`src/rtl/prog_sequencer.sv`:
```
// prog_sequencer
// ----------------------------------------------------------------------------
// Program-execution controller. It owns the program counter and runs a program
// from Start to Done. In each RUN cycle it holds, steps or branches the PC
// based on the datapath's stall, halt and branch/flag inputs. It also counts
// retired instructions and stops the run after a cycle budget (watchdog).
//
// Ports
//   Clk, Reset    : clock, synchronous active-high reset
//   Start         : run request, sampled in IDLE and DONE, ignored in RUN
//   Stall         : datapath not ready, so the instruction at PC does not retire
//   HaltInstr     : instruction at PC is a halt
//   BranchRel     : instruction at PC is a relative (backward) branch
//   Zero          : ALU zero flag; the branch is taken only when Zero=0
//   Target        : backward branch distance
//   PC            : current instruction address (registered)
//   Running       : high while in RUN
//   Retire        : combinational, instruction at PC completes this cycle
//   Done, Timeout : level outputs, valid while in DONE
//   InstrCount    : instructions retired in the current or last run (saturating)
//   o_dbg_state   : current FSM state, for observation only
//
// Handshake: Start is a level request with no ready. Any cycle in IDLE or DONE
// with Start=1 launches a run on that edge. Done stays high until the next
// launching Start or Reset.
// ----------------------------------------------------------------------------
module prog_sequencer #(
  parameter int W          = 8,
  parameter int CW         = 16,
  parameter int MAX_CYCLES = 1000,
  parameter int START_ADDR = 0
) (
  input  logic          Clk,
  input  logic          Reset,
  input  logic          Start,
  input  logic          Stall,
  input  logic          HaltInstr,
  input  logic          BranchRel,
  input  logic          Zero,
  input  logic [W-1:0]  Target,
  output logic [W-1:0]  PC,
  output logic          Running,
  output logic          Retire,
  output logic          Done,
  output logic          Timeout,
  output logic [CW-1:0] InstrCount,
  output logic [1:0]    o_dbg_state
);

  typedef enum logic [1:0] {
    ST_IDLE = 2'd0,
    ST_RUN  = 2'd1,
    ST_DONE = 2'd2
  } state_t;

  localparam logic [W-1:0]  START_PC = W'(START_ADDR);
  localparam logic [CW-1:0] LAST_CYC = CW'(MAX_CYCLES - 1);
  localparam logic [CW-1:0] CNT_MAX  = {CW{1'b1}};

  state_t        r_state;
  logic [W-1:0]  r_pc;
  logic [CW-1:0] r_instr_cnt;
  logic [CW-1:0] r_cyc_cnt;
  logic          r_done;
  logic          r_timeout;

  logic          w_budget_hit;
  logic          w_retire;
  logic [CW-1:0] w_instr_inc;
  logic [CW-1:0] w_cyc_inc;
  logic [W-1:0]  w_pc_next;

  // The compare is ">=" rather than "==". A stall on the last budget cycle
  // therefore defers the forced stop to the next unstalled cycle instead of
  // letting the counter run past the budget forever.
  assign w_budget_hit = (r_cyc_cnt >= LAST_CYC);
  assign w_retire     = (r_state == ST_RUN) && !Reset && !Stall &&
                        (HaltInstr || !w_budget_hit);
  assign w_instr_inc  = (r_instr_cnt == CNT_MAX) ? r_instr_cnt : r_instr_cnt + CW'(1);
  assign w_cyc_inc    = (r_cyc_cnt == CNT_MAX) ? r_cyc_cnt : r_cyc_cnt + CW'(1);
  // Unsigned W-bit arithmetic, so both directions wrap modulo 2^W.
  assign w_pc_next    = (BranchRel && !Zero) ? (r_pc - Target) : (r_pc + W'(1));

  always_ff @(posedge Clk) begin
    if (Reset) begin
      r_state     <= ST_IDLE;
      r_pc        <= START_PC;
      r_instr_cnt <= '0;
      r_cyc_cnt   <= '0;
      r_done      <= 1'b0;
      r_timeout   <= 1'b0;
    end else begin
      case (r_state)
        ST_IDLE, ST_DONE: begin
          if (Start) begin
            r_state     <= ST_RUN;
            r_pc        <= START_PC;
            r_instr_cnt <= '0;
            r_cyc_cnt   <= '0;
            r_done      <= 1'b0;
            r_timeout   <= 1'b0;
          end
        end
        ST_RUN: begin
          r_cyc_cnt <= w_cyc_inc;
          if (!Stall) begin
            if (HaltInstr) begin
              // The halt retires and PC keeps pointing at it.
              r_instr_cnt <= w_instr_inc;
              r_state     <= ST_DONE;
              r_done      <= 1'b1;
            end else if (w_budget_hit) begin
              r_state   <= ST_DONE;
              r_done    <= 1'b1;
              r_timeout <= 1'b1;
            end else begin
              r_instr_cnt <= w_instr_inc;
              r_pc        <= w_pc_next;
            end
          end
        end
        default: begin
          r_state <= ST_IDLE;
        end
      endcase
    end
  end

  assign PC          = r_pc;
  assign Running     = (r_state == ST_RUN);
  assign Retire      = w_retire;
  assign Done        = r_done;
  assign Timeout     = r_timeout;
  assign InstrCount  = r_instr_cnt;
  assign o_dbg_state = r_state;

endmodule

```
`config.mk`:
```
export PLATFORM = ihp-sg13g2
export DESIGN_NAME = prog_sequencer
export DESIGN_NICKNAME = d
export VERILOG_FILES = /design/src/rtl/prog_sequencer.sv
export SDC_FILE = /design/constraint.sdc
export NUM_CORES = 1
export LEC_CHECK = 0
export ABC_AREA = 1
export BUFFER_PORTS_ARGS = -buffer_cell sg13g2_buf_2
export CAP_MARGIN = 20
export CORE_ASPECT_RATIO = 0.6
export CORE_MARGIN = 24
export CORE_UTILIZATION = 58
export DETAILED_ROUTE_END_ITERATION = 6
export GPL_ROUTABILITY_DRIVEN = 1
export PLACE_DENSITY_LB_ADDON = 0.25
export SLEW_MARGIN = 25
export SYNTH_ARGS = -nofsm -noshare
export SYNTH_HDL_FRONTEND = slang
export SYNTH_SLANG_ARGS = --single-unit
```
`constraint.sdc`:
```
create_clock -name Clk -period 2 [get_ports Clk]
set_input_delay 0.1 -clock Clk [delete_from_list [all_inputs] [get_ports Clk]]
set_output_delay 0.1 -clock Clk [all_outputs]
set_load 0.02 [all_outputs]
```
==> metrics.md, run 1 <==
| Metric | Value |
|---|---|
| Hold Crit Depth | `2` |
| Die area | `0.0199 sq mm` |
| Final nets | `515` |
| I/O Buffers | `44` |
| Critical R2R Capture | `r_cyc_cnt[7]$_SDFFE_PP0P_` |
| R2r setup slk | `0.16 ns` |
| Post-Syn Area | `0.00492 sq mm` |
| Antenna viol nets, final | `0` |
| Initial Util | `61.0%` |
| Max-slew violations | `0` |
| Final wirelength | `9760 um` |
| Maxcap violations | `0` |
| Final period util | `92.1%` |
| Core area | `0.00807 sq mm` |
| Clk buf depth | `2` |
| Vias per cell | `5.40` |
| Most used DFF post-synth | `dfrbpq_1` |
| Reg-to-Reg Start | `r_cyc_cnt[0]$_SDFFE_PP0P_` |
| Die W | `167 um` |
| Slew Limit Headroom | `89.5%` |
| GRT Util Overall | `6.58%` |
| TritonCTS buffer count | `9` |
| Unique masters post-synth | `26` |
| DRT iter0 DRCs | `219` |
| Crit path DAT | `1.94 ns` |
| HP Start | `Reset` |
| Share of the synthesized area in the top cell type | `43.8%` |
| Area Overhead vs Synth | `21.6%` |
| VDD IR max | `3140 uV` |
| PD cells | `308 mW/mm^2` |
| Die Y | `119 um` |
| DR vias | `2711` |
| Sequential fraction of the synthesis area | `43.8%` |
| CP Max Fanout | `4` |
| WP data required | `2.10 ns` |
| CTS sink cnt | `44` |
| Worst Tran Pin Value | `0.264 ns` |
| CTS tree | `done` |
| Cell breakdown of the critical path | `nand2_2, nor2_1, nand2_2, nor2_2, nand3_1, buf_1, buf_1, buf_1, buf_1, buf_1, buf_1, buf_1, buf_1, buf_1, buf_1, buf_1, buf_1, nand2_1, nand3b_1, a21oi_1` |
| Synth Area per Inst | `13.1 sq um` |
| Synth warn | `1` |
| Most common cell in the netlist | `nand2_1` |
| Largest net degree at the start of global routing | `9` |
| # rows | `18` |
| Dominant cells by area after synthesis | `dfrbpq_1 (44%), nand2_1 (11%), a21oi_1 (7.2%)` |
| Crit start category | `register` |
| WS Path Type | `reg -> reg` |
| Leak | `0.156 uW` |
| Wire per inst | `19.4 um` |
| Max stage delay on crit path | `0.21 ns` |
| Clock latency on the worst-skew pair | `0.23 ns` |
| Setup ws final | `0.157 ns` |
| Tap cells | `0` |
| # IOs | `45` |
| Final setup fails | `0` |
| Place WS | `0.0171 ns` |
| Root buf cell | `buf_4` |
| Gr ovfl total | `0` |
| Worst R2R Path Depth | `20` |
| Htree depth | `3` |
| Max stage delay cell, worst path | `dfrbpq_2` |
| Critical path capture point type | `register` |
| Number of antenna diodes | `0` |
| Post-synth top cells | `nand2_1 (74), dfrbpq_1 (44), inv_1 (43)` |
| Layout cell share with drive strength beyond 1 | `17.7%` |
| Max-fanout violation count | `0` |
| First-pass GRT wire length | `15100 um` |
| Initial antenna violation count | `0` |
| DRC | `0` |
| Worst Hold Endpoint | `r_cyc_cnt[15]$_SDFFE_PP0P_` |
| Post-Route Skew | `0.0125 ns` |
| Min Tclk post-route | `1.84 ns` |
| Maximum clock rate | `543 MHz` |
| Setup TNS Final | `0 ns` |
| Vias in the first global route | `2606` |
| 1st-pass router iterations | `4` |
| Gate Count Post-Synth | `375` |
| Outcome | `completed` |
| Clock-pin slew on the worst setup and hold paths | `0.04 ns` |
| Synth Register Bits | `44` |
| Final HPWL DP | `7740 um` |
| Final GP Congestion | `0.530` |
| Min-delay worst type | `in -> reg` |
| Most used cell, CP | `buf_1` |
| Final Hold Viols | `0` |
| Leading area contributor after synthesis | `dfrbpq_1` |
-- critical path, delay by kind of cell, from the launching register on --
family	cells	cell delay (ns)
flip-flops	1	0.21
AO/OA/AOI/OAI	1	0.09
buffers and inverters	12	0.78
AND/OR/NAND/NOR	7	0.62
-- routing by layer --
metal	wire length, um	GRT usage [%]	up-vias
Metal5	11	0	-
Metal4	381	0.0230	2
Metal3	4570	11.5	75
Metal2	4790	15.2	1187
Metal1	-	-	1447
-- power breakdown --
| group | switching [uW] | total (uW) | internal (uW) |
|---|---|---|---|
| clock network | 199 | 371 | 171 |
| registers | 21.7 | 1250 | 1230 |
| logic | 146 | 224 | 78.4 |
-- sequential cells by signal (all words and copies together), names as in the netlist --
signal       cells
r_cyc_cnt       16
PC               8
Timeout          1
InstrCount      16
o_dbg_state      2
Done             1
-- how the worst max path moves through the flow --
stage,startpoint,to
5_1_grt,r_cyc_cnt[1]$_SDFFE_PP0P_,r_cyc_cnt[7]$_SDFFE_PP0P_
3_3_place_gp,InstrCount[1]$_SDFFE_PP0P_,InstrCount[1]$_SDFFE_PP0P_
2_1_floorplan,InstrCount[1]$_SDFFE_PP0P_,InstrCount[10]$_SDFFE_PP0P_
6_report,r_cyc_cnt[0]$_SDFFE_PP0P_,r_cyc_cnt[7]$_SDFFE_PP0P_
4_1_cts,InstrCount[1]$_SDFFE_PP0P_,InstrCount[6]$_SDFFE_PP0P_
3_5_place_dp,InstrCount[1]$_SDFFE_PP0P_,InstrCount[2]$_SDFFE_PP0P_
-- cells in the final DEF (no fill, tap or decap), drive strengths merged --
master  instances
a22oi           1
dfrbpq         44
nor4            3
nand4           4
nand3          37
xor2            5
nor3           10
buf            92
o21ai          19
nand2          81
and2            5
nor2b           3
xnor2           1
tiehi          44
nand2b         11
a21oi          39
inv            49
nand3b          2
nor2           51
a21o            1
-- layout make-up --
| cell class | instances | area [sq um] |
|---|---|---|
| timing repair buffer | 83 | 704 |
| fill | 396 | 2080 |
| sequential | 44 | 2160 |
| inverter | 45 | 252 |
| clock inverter | 4 | 21.8 |
| tie | 44 | 319 |
| multi-input combinational | 273 | 2400 |
| clock buffer | 9 | 131 |
-- per-stage QoR --
step	cell area (sq um)	cells	utilization [%]	power (uW)	hold WS, ns
after floorplan	5240	418	-	1410	0.236
after global placement	5650	469	70.1	1480	0.262
after detailed placement	5650	469	70.1	1480	0.261
after CTS	5810	483	72.0	1850	0.0139
after global routing	5990	502	74.2	1910	0.0243
final	5990	502	74.2	1840	0.0301
-- what timing repair did --
| item | 4_1_cts | 5_1_grt |
|---|---|---|
| hold buffers | 0 | 0 |
| setup buffers | 1 | 19 |
| gates resized for setup | 0 | 10 |
| endpoints found under the hold margin | 0 | 0 |
| pin swaps | 0 | 5 |
| endpoints found under the setup margin | 4 | 32 |
-- logic make-up after synthesis --
group	after synthesis	share of synthesized area (%)
buf+inv	57	7.63
other cells	1	0.147
compound gates	60	11.2
flops	44	43.8
xor+xnor	6	1.77
simple gates	207	35.5
Power figures use the tool's default switching activity.
==> run 2: changes to the inputs <==
- BUFFER_PORTS_ARGS: -buffer_cell sg13g2_buf_2 -> -buffer_cell sg13g2_buf_4
==> run 2 against run 1 <==
  * The run now ends with negative setup slack unresolved
  * Via count up 5.8%
  * Clock-buffer cell count unchanged
  * Register-to-register slack worse by 0.16 ns
  * Clock power is essentially flat
  * Wire length grew 13%
  * Flip-flop and latch count unchanged
  * First-iteration DRC count is 27% lower
  * Global-route usage up 0.25 points
  * Cell count up 2.0%
  * Worst hold slack better by 0.055 ns
  * Setup slack got worse by 0.16 ns
  * Total power grew 2.3%
==> metrics.md, run 2 (synthesis gave the netlist of run 1 again) <==
| Metric | Value |
|---|---|
| Largest net degree at the start of global routing | `9` |
| Critical R2R Capture | `InstrCount[14]$_SDFFE_PP0P_` |
| Crit path to | `InstrCount[14]$_SDFFE_PP0P_` |
| DRT iter0 DRCs | `159` |
| Setup TNS Final | `-0.00493 ns` |
| WS Path Type | `reg -> reg` |
| Clk buf depth | `2` |
| Wire per inst | `21.5 um` |
| Maxcap violations | `0` |
| Crit path DAT | `2.11 ns` |
| Most used cell, CP | `nand2_2` |
| Commonest non-fill, non-tap cell in the layout | `nand2_1` |
| RSZ-0062 raised after global routing | `true` |
| Critical path capture point type | `register` |
| Maximum clock rate | `499 MHz` |
| Final nets | `525` |
| CP startpoint | `InstrCount[0]$_SDFFE_PP0P_` |
| DR vias | `2867` |
| Max stage delay cell, worst path | `dfrbpq_2` |
| Crit-path leading delay family | `simple AND/OR/NAND/NOR gates` |
| DRC | `0` |
| Min Tclk post-route | `2.00 ns` |
| PD cells | `296 mW/mm^2` |
| Metal3 Wirelength | `5030 um` |
| WP data required | `2.11 ns` |
| WL Metal2 | `5330 um` |
| Final Hold Viols | `0` |
| Number of antenna diodes | `0` |
| Metal4 WL | `629 um` |
| CP Max Fanout | `5` |
| Die Y | `119 um` |
| Commonest cells after routing, fill and taps aside | `nand2_1 (69), buf_4 (56), inv_1 (47)` |
| Die area | `0.0199 sq mm` |
| Tap cells | `0` |
| Slew Limit Headroom | `86.9%` |
| Failing checks | `negative setup slack` |
| GRT Util Overall | `6.84%` |
| I/O Buffers | `44` |
| Max stage delay on crit path | `0.20 ns` |
| VDD IR max | `4040 uV` |
| Buf/Inv on CP | `1` |
| # IOs | `45` |
| Area Overhead vs Synth | `29.5%` |
| Final period util | `100%` |
| Htree depth | `3` |
| Initial antenna violation count | `0` |
| 1st-pass router iterations | `4` |
| Setup ws final | `-0.00493 ns` |
| CTS tree | `done` |
| Worst R2R Path Depth | `17` |
| Reg-to-Reg Start | `InstrCount[0]$_SDFFE_PP0P_` |
| Worst Tran Pin Value | `0.329 ns` |
| Final wirelength | `11000 um` |
| Layout cell share with drive strength beyond 1 | `19.1%` |
| Clock latency on the worst-skew pair | `0.23 ns` |
| Root buf cell | `buf_4` |
| R2r setup slk | `-0.005 ns` |
| Final setup fails | `1` |
| Outcome | `finished, violations left` |
| # rows | `18` |
| CTS sink cnt | `44` |
| Die W | `167 um` |
| Vias in the first global route | `2745` |
| Max-slew violations | `0` |
| First-pass GRT wire length | `15800 um` |
| TritonCTS buffer count | `9` |
| Leak | `0.150 uW` |
| Final HPWL DP | `7840 um` |
| Initial Util | `61.0%` |
| Gr ovfl total | `0` |
| Final core occ | `79.1%` |
| Clock-pin slew on the worst setup and hold paths | `0.05 ns` |
| Antenna viol nets, final | `0` |
| Fill count | `328` |
| Max-fanout violation count | `0` |
| Core area | `0.00807 sq mm` |
| Crit. path cell count | `17` |
| Final GP Congestion | `0.509` |
| Post-Route Skew | `0.00553 ns` |
| Cell breakdown of the critical path | `nand2_2, nor2_2, nand2_2, nor2_2, nand3_1, nor2_2, nand2_2, nor2_2, nand3_1, nor3_2, nand3_1, nand2_1, nand2_2, nand2_2, buf_1, nand2_2, a21oi_2` |
| Min-delay worst type | `in -> reg` |
| Vias per cell | `5.60` |
| Crit start category | `register` |
-- run 2: what timing repair did --
item	CTS	global route
setup endpoints to repair	7	32
resized for setup	0	21
pin swaps	0	16
setup buffers	1	28
hold endpoints to repair	0	1
hold buffers	0	1
-- run 2: layout make-up --
type                       instances  area, sq um  share of cell area, %
tie                               44          319                   5.01
multi-input combinational        273         2420                   38.0
timing repair buffer              93         1070                   16.8
inverter                          45          252                   3.95
clock inverter                     4         21.8                  0.341
clock buffer                       9          131                   2.05
sequential                        44         2160                   33.9
-- run 2: worst min-delay path by stage --
stage	cells after the start	to	startpoint
after floorplan	2	o_dbg_state[0]$_SDFFE_PP0P_	Start
after global placement	2	r_cyc_cnt[15]$_SDFFE_PP0P_	Reset
after detailed placement	2	r_cyc_cnt[15]$_SDFFE_PP0P_	Reset
after CTS	2	r_cyc_cnt[15]$_SDFFE_PP0P_	Reset
after global routing	3	o_dbg_state[0]$_SDFFE_PP0P_	Start
final	3	o_dbg_state[0]$_SDFFE_PP0P_	Start
-- run 2: where the power goes --
part / internal (uW) / switching [uW]
combinational: 109 / 158
sequential: 1230 / 21.9
clock: 171 / 198
-- run 2: tightest hold or removal path, delay by kind of cell --
family	cells	cell delay, ns
AO/OA/AOI/OAI	1	0.08
buffers and inverters	1	0.06
AND/OR/NAND/NOR	1	0.05
-- run 2: through the flow --
stage                     worst slack, ns  hold WS (ns)  power [uW]  std cells  cell area (sq um)
after floorplan                     0.227         0.236        1410        418               5240
after global placement              0.145         0.249        1500        469               5890
after detailed placement           0.0257         0.252        1500        469               5890
after CTS                          0.0335      0.000474        1870        483               6050
after global routing               -0.162        0.0898        1960        512               6380
final                            -0.00493        0.0855        1890        512               6380
-- run 2: per-layer routing --
metal | GRT usage (%) | share of wire [%] | up-vias
Metal2 | 16.0 | 49 | 1279
Metal3 | 11.8 | 46 | 118
Metal4 | 0.0230 | 5.7 | 0
Metal5 | 0 | 0 | -
Metal1 | - | - | 1470
==> run 3: changes to the inputs <==
- CORE_UTILIZATION: 58 -> 52
- TNS_END_PERCENT: default -> 30
- clock period: 2 -> 1.77 ns (I/O delays scaled with it)
==> run 3 against run 2 <==
  * The run still ends with negative setup slack unresolved
  * Sequential share of layout area fell by 0.45 points
  * Design area rose by 1.3%
  * Total power rose by 14%
  * Flip-flop and latch count did not move
  * Cell count rose by 2.7%
  * Worst hold slack got worse by 0.011 ns
  * Sequential power rose by 13%
==> metrics.md, run 3 (synthesis gave the netlist of run 1 again) <==
| Metric | Value |
|---|---|
| Outcome | `finished, violations left` |
| Failing checks | `negative setup slack` |
| Clock-pin slew on the worst setup and hold paths | `0.05 ns` |
| Clock latency on the worst-skew pair | `0.24 ns` |
| Worst R2R Path Depth | `17` |
| Worst Hold Endpoint | `o_dbg_state[0]$_SDFFE_PP0P_` |
| Maxcap violations | `0` |
| Gr ovfl total | `0` |
| GRT Util Overall | `6.15%` |
| Reg-to-Reg Start | `InstrCount[0]$_SDFFE_PP0P_` |
| Antenna viol nets, final | `0` |
| Final nets | `536` |
| R2r setup slk | `-0.01 ns` |
| Slew Limit Headroom | `92.0%` |
| Commonest non-fill, non-tap cell in the layout | `nand2_1` |
| Crit start category | `register` |
| Layout cell share with drive strength beyond 1 | `18.1%` |
| Leak | `0.195 uW` |
| Initial Util | `54.7%` |
| Placed insts | `483` |
| # IOs | `45` |
| Final period util | `101%` |
| Die Y | `123 um` |
| VDD IR max | `5000 uV` |
| Tap cells | `0` |
| Core area | `0.00900 sq mm` |
| Setup ws final | `-0.0133 ns` |
| CTS sink cnt | `44` |
| Clk buf depth | `2` |
| WS Path Type | `reg -> reg` |
| PD cells | `333 mW/mm^2` |
| Largest net degree at the start of global routing | `9` |
| Wire per inst | `18.9 um` |
| Critical path capture point type | `register` |
| I/O Buffers | `44` |
| Vias in the first global route | `2690` |
| Final Hold Viols | `0` |
| Max-slew violations | `0` |
| Htree depth | `3` |
| TritonCTS buffer count | `9` |
| DRT iter0 DRCs | `130` |
| Final GP Congestion | `0.512` |
| CP Max Fanout | `4` |
| Final setup fails | `4` |
| Vias per cell | `5.19` |
| DRC | `0` |
| Area of the multi-input gates | `0.00243 sq mm` |
| # rows | `19` |
| Die area | `0.0214 sq mm` |
| Fill count | `438` |
| Min-delay worst type | `in -> reg` |
| DR vias | `2732` |
| Number of antenna diodes | `0` |
| Max-fanout violation count | `0` |
| Initial antenna violation count | `0` |
| CTS tree | `done` |
| Reg area | `0.00216 sq mm` |
| Final non-filler cell total | `526` |
| WP data required | `1.89 ns` |
| Crit path DAT | `1.90 ns` |
| Die W | `174 um` |
| Final core occ | `71.8%` |
| Final HPWL DP | `7810 um` |
| Critical R2R Capture | `InstrCount[13]$_SDFFE_PP0P_` |
| Worst Tran Pin Value | `0.201 ns` |
| HP Start | `Start` |
| Root buf cell | `buf_4` |
| First-pass GRT wire length | `15600 um` |
| Final wirelength | `9960 um` |
| RSZ-0062 raised after global routing | `true` |
| Area Overhead vs Synth | `31.1%` |
| Commonest cells after routing, fill and taps aside | `nand2_1 (70), buf_1 (57), buf_4 (54)` |
| 1st-pass router iterations | `4` |
| Post-Route Skew | `0.00966 ns` |
| Maximum clock rate | `561 MHz` |
| Min Tclk post-route | `1.78 ns` |
| Hold Crit Depth | `3` |
run 3: changes by cell type in the layout (fill, tap and decap cells not counted):
cell      change
buf_16        -1
dfrbpq_1      +1
nand2_1       +1
a21oi_1       -1
buf_4         -2
buf_8         +2
nand2_2       -1
buf_2         -1
dfrbpq_2      -1
buf_1        +16
a21oi_2       +1
run 3: layout make-up:
class | count | area share (%)
inverters | 45 | 3.91
clock buffers | 12 | 2.36
flip-flops and latches | 44 | 33.4
multi-input cells | 273 | 37.6
tie cells | 44 | 4.95
repair buffers | 104 | 17.4
clock inverters | 4 | 0.337
run 3: what timing repair did:
item,CTS,global route
endpoints found under the setup margin,8,32
hold buffers,1,0
setup buffers,4,23
pin swaps,0,7
endpoints found under the hold margin,1,0
gates cloned,0,0
gates resized for setup,0,15
run 3: layer usage:
layer   vias up  routed length (um)  global-route usage, %
Metal2     1186                4950                   13.7
Metal3       49                4800                   11.2
Metal1     1497                   -                      -
Metal4        0                 214                      0
Metal5        -                   0                      0
run 3: critical path, stage by stage, from the launching register on:
cell	delay [ns]
dfrbpq_2	0.20
nand2_2	0.06
nor2_2	0.08
nand2_2	0.07
nor2_2	0.09
nand3_1	0.11
nor2_2	0.10
nand2_2	0.07
nor2_2	0.08
nand3_1	0.12
nor3_2	0.13
nand3_1	0.09
nand2_1	0.06
nand2_2	0.09
nand2_2	0.09
buf_2	0.10
nand2_1	0.06
a21oi_2	0.06
run 3: how the worst max path moves through the flow:
stage	from	end	slack (ns)
global placement	InstrCount[1]$_SDFFE_PP0P_	InstrCount[0]$_SDFFE_PP0P_	0.07
detailed placement	InstrCount[1]$_SDFFE_PP0P_	InstrCount[0]$_SDFFE_PP0P_	-0.05
CTS	InstrCount[0]$_SDFFE_PP0P_	InstrCount[0]$_SDFFE_PP0P_	0.003
global route	InstrCount[0]$_SDFFE_PP0P_	InstrCount[7]$_SDFFE_PP0P_	-0.15
finish	InstrCount[0]$_SDFFE_PP0P_	InstrCount[13]$_SDFFE_PP0P_	-0.01
floorplan	InstrCount[0]$_SDFFE_PP0P_	InstrCount[10]$_SDFFE_PP0P_	0.01
run 3: through the flow:
| stage | setup TNS, ns | total power (uW) | hold WS (ns) | cell area, sq um | worst slack [ns] |
|---|---|---|---|---|---|
| global placement | 0 | 1700 | 0.240 | 6010 | 0.0724 |
| finish | -0.0308 | 2150 | 0.0744 | 6460 | -0.0133 |
| floorplan | 0 | 1600 | 0.225 | 5240 | 0.0124 |
| global route | -3.21 | 2240 | 0.0636 | 6460 | -0.148 |
| CTS | 0 | 2150 | 0.0609 | 6230 | 0.00259 |
| detailed placement | -0.280 | 1710 | 0.246 | 6010 | -0.0497 |
run 3: where the power goes:
| group | switching (uW) | total, uW | internal (uW) |
|---|---|---|---|
| Clock | 233 | 446 | 213 |
| Combinational | 172 | 296 | 124 |
| Sequential | 22.3 | 1410 | 1390 |
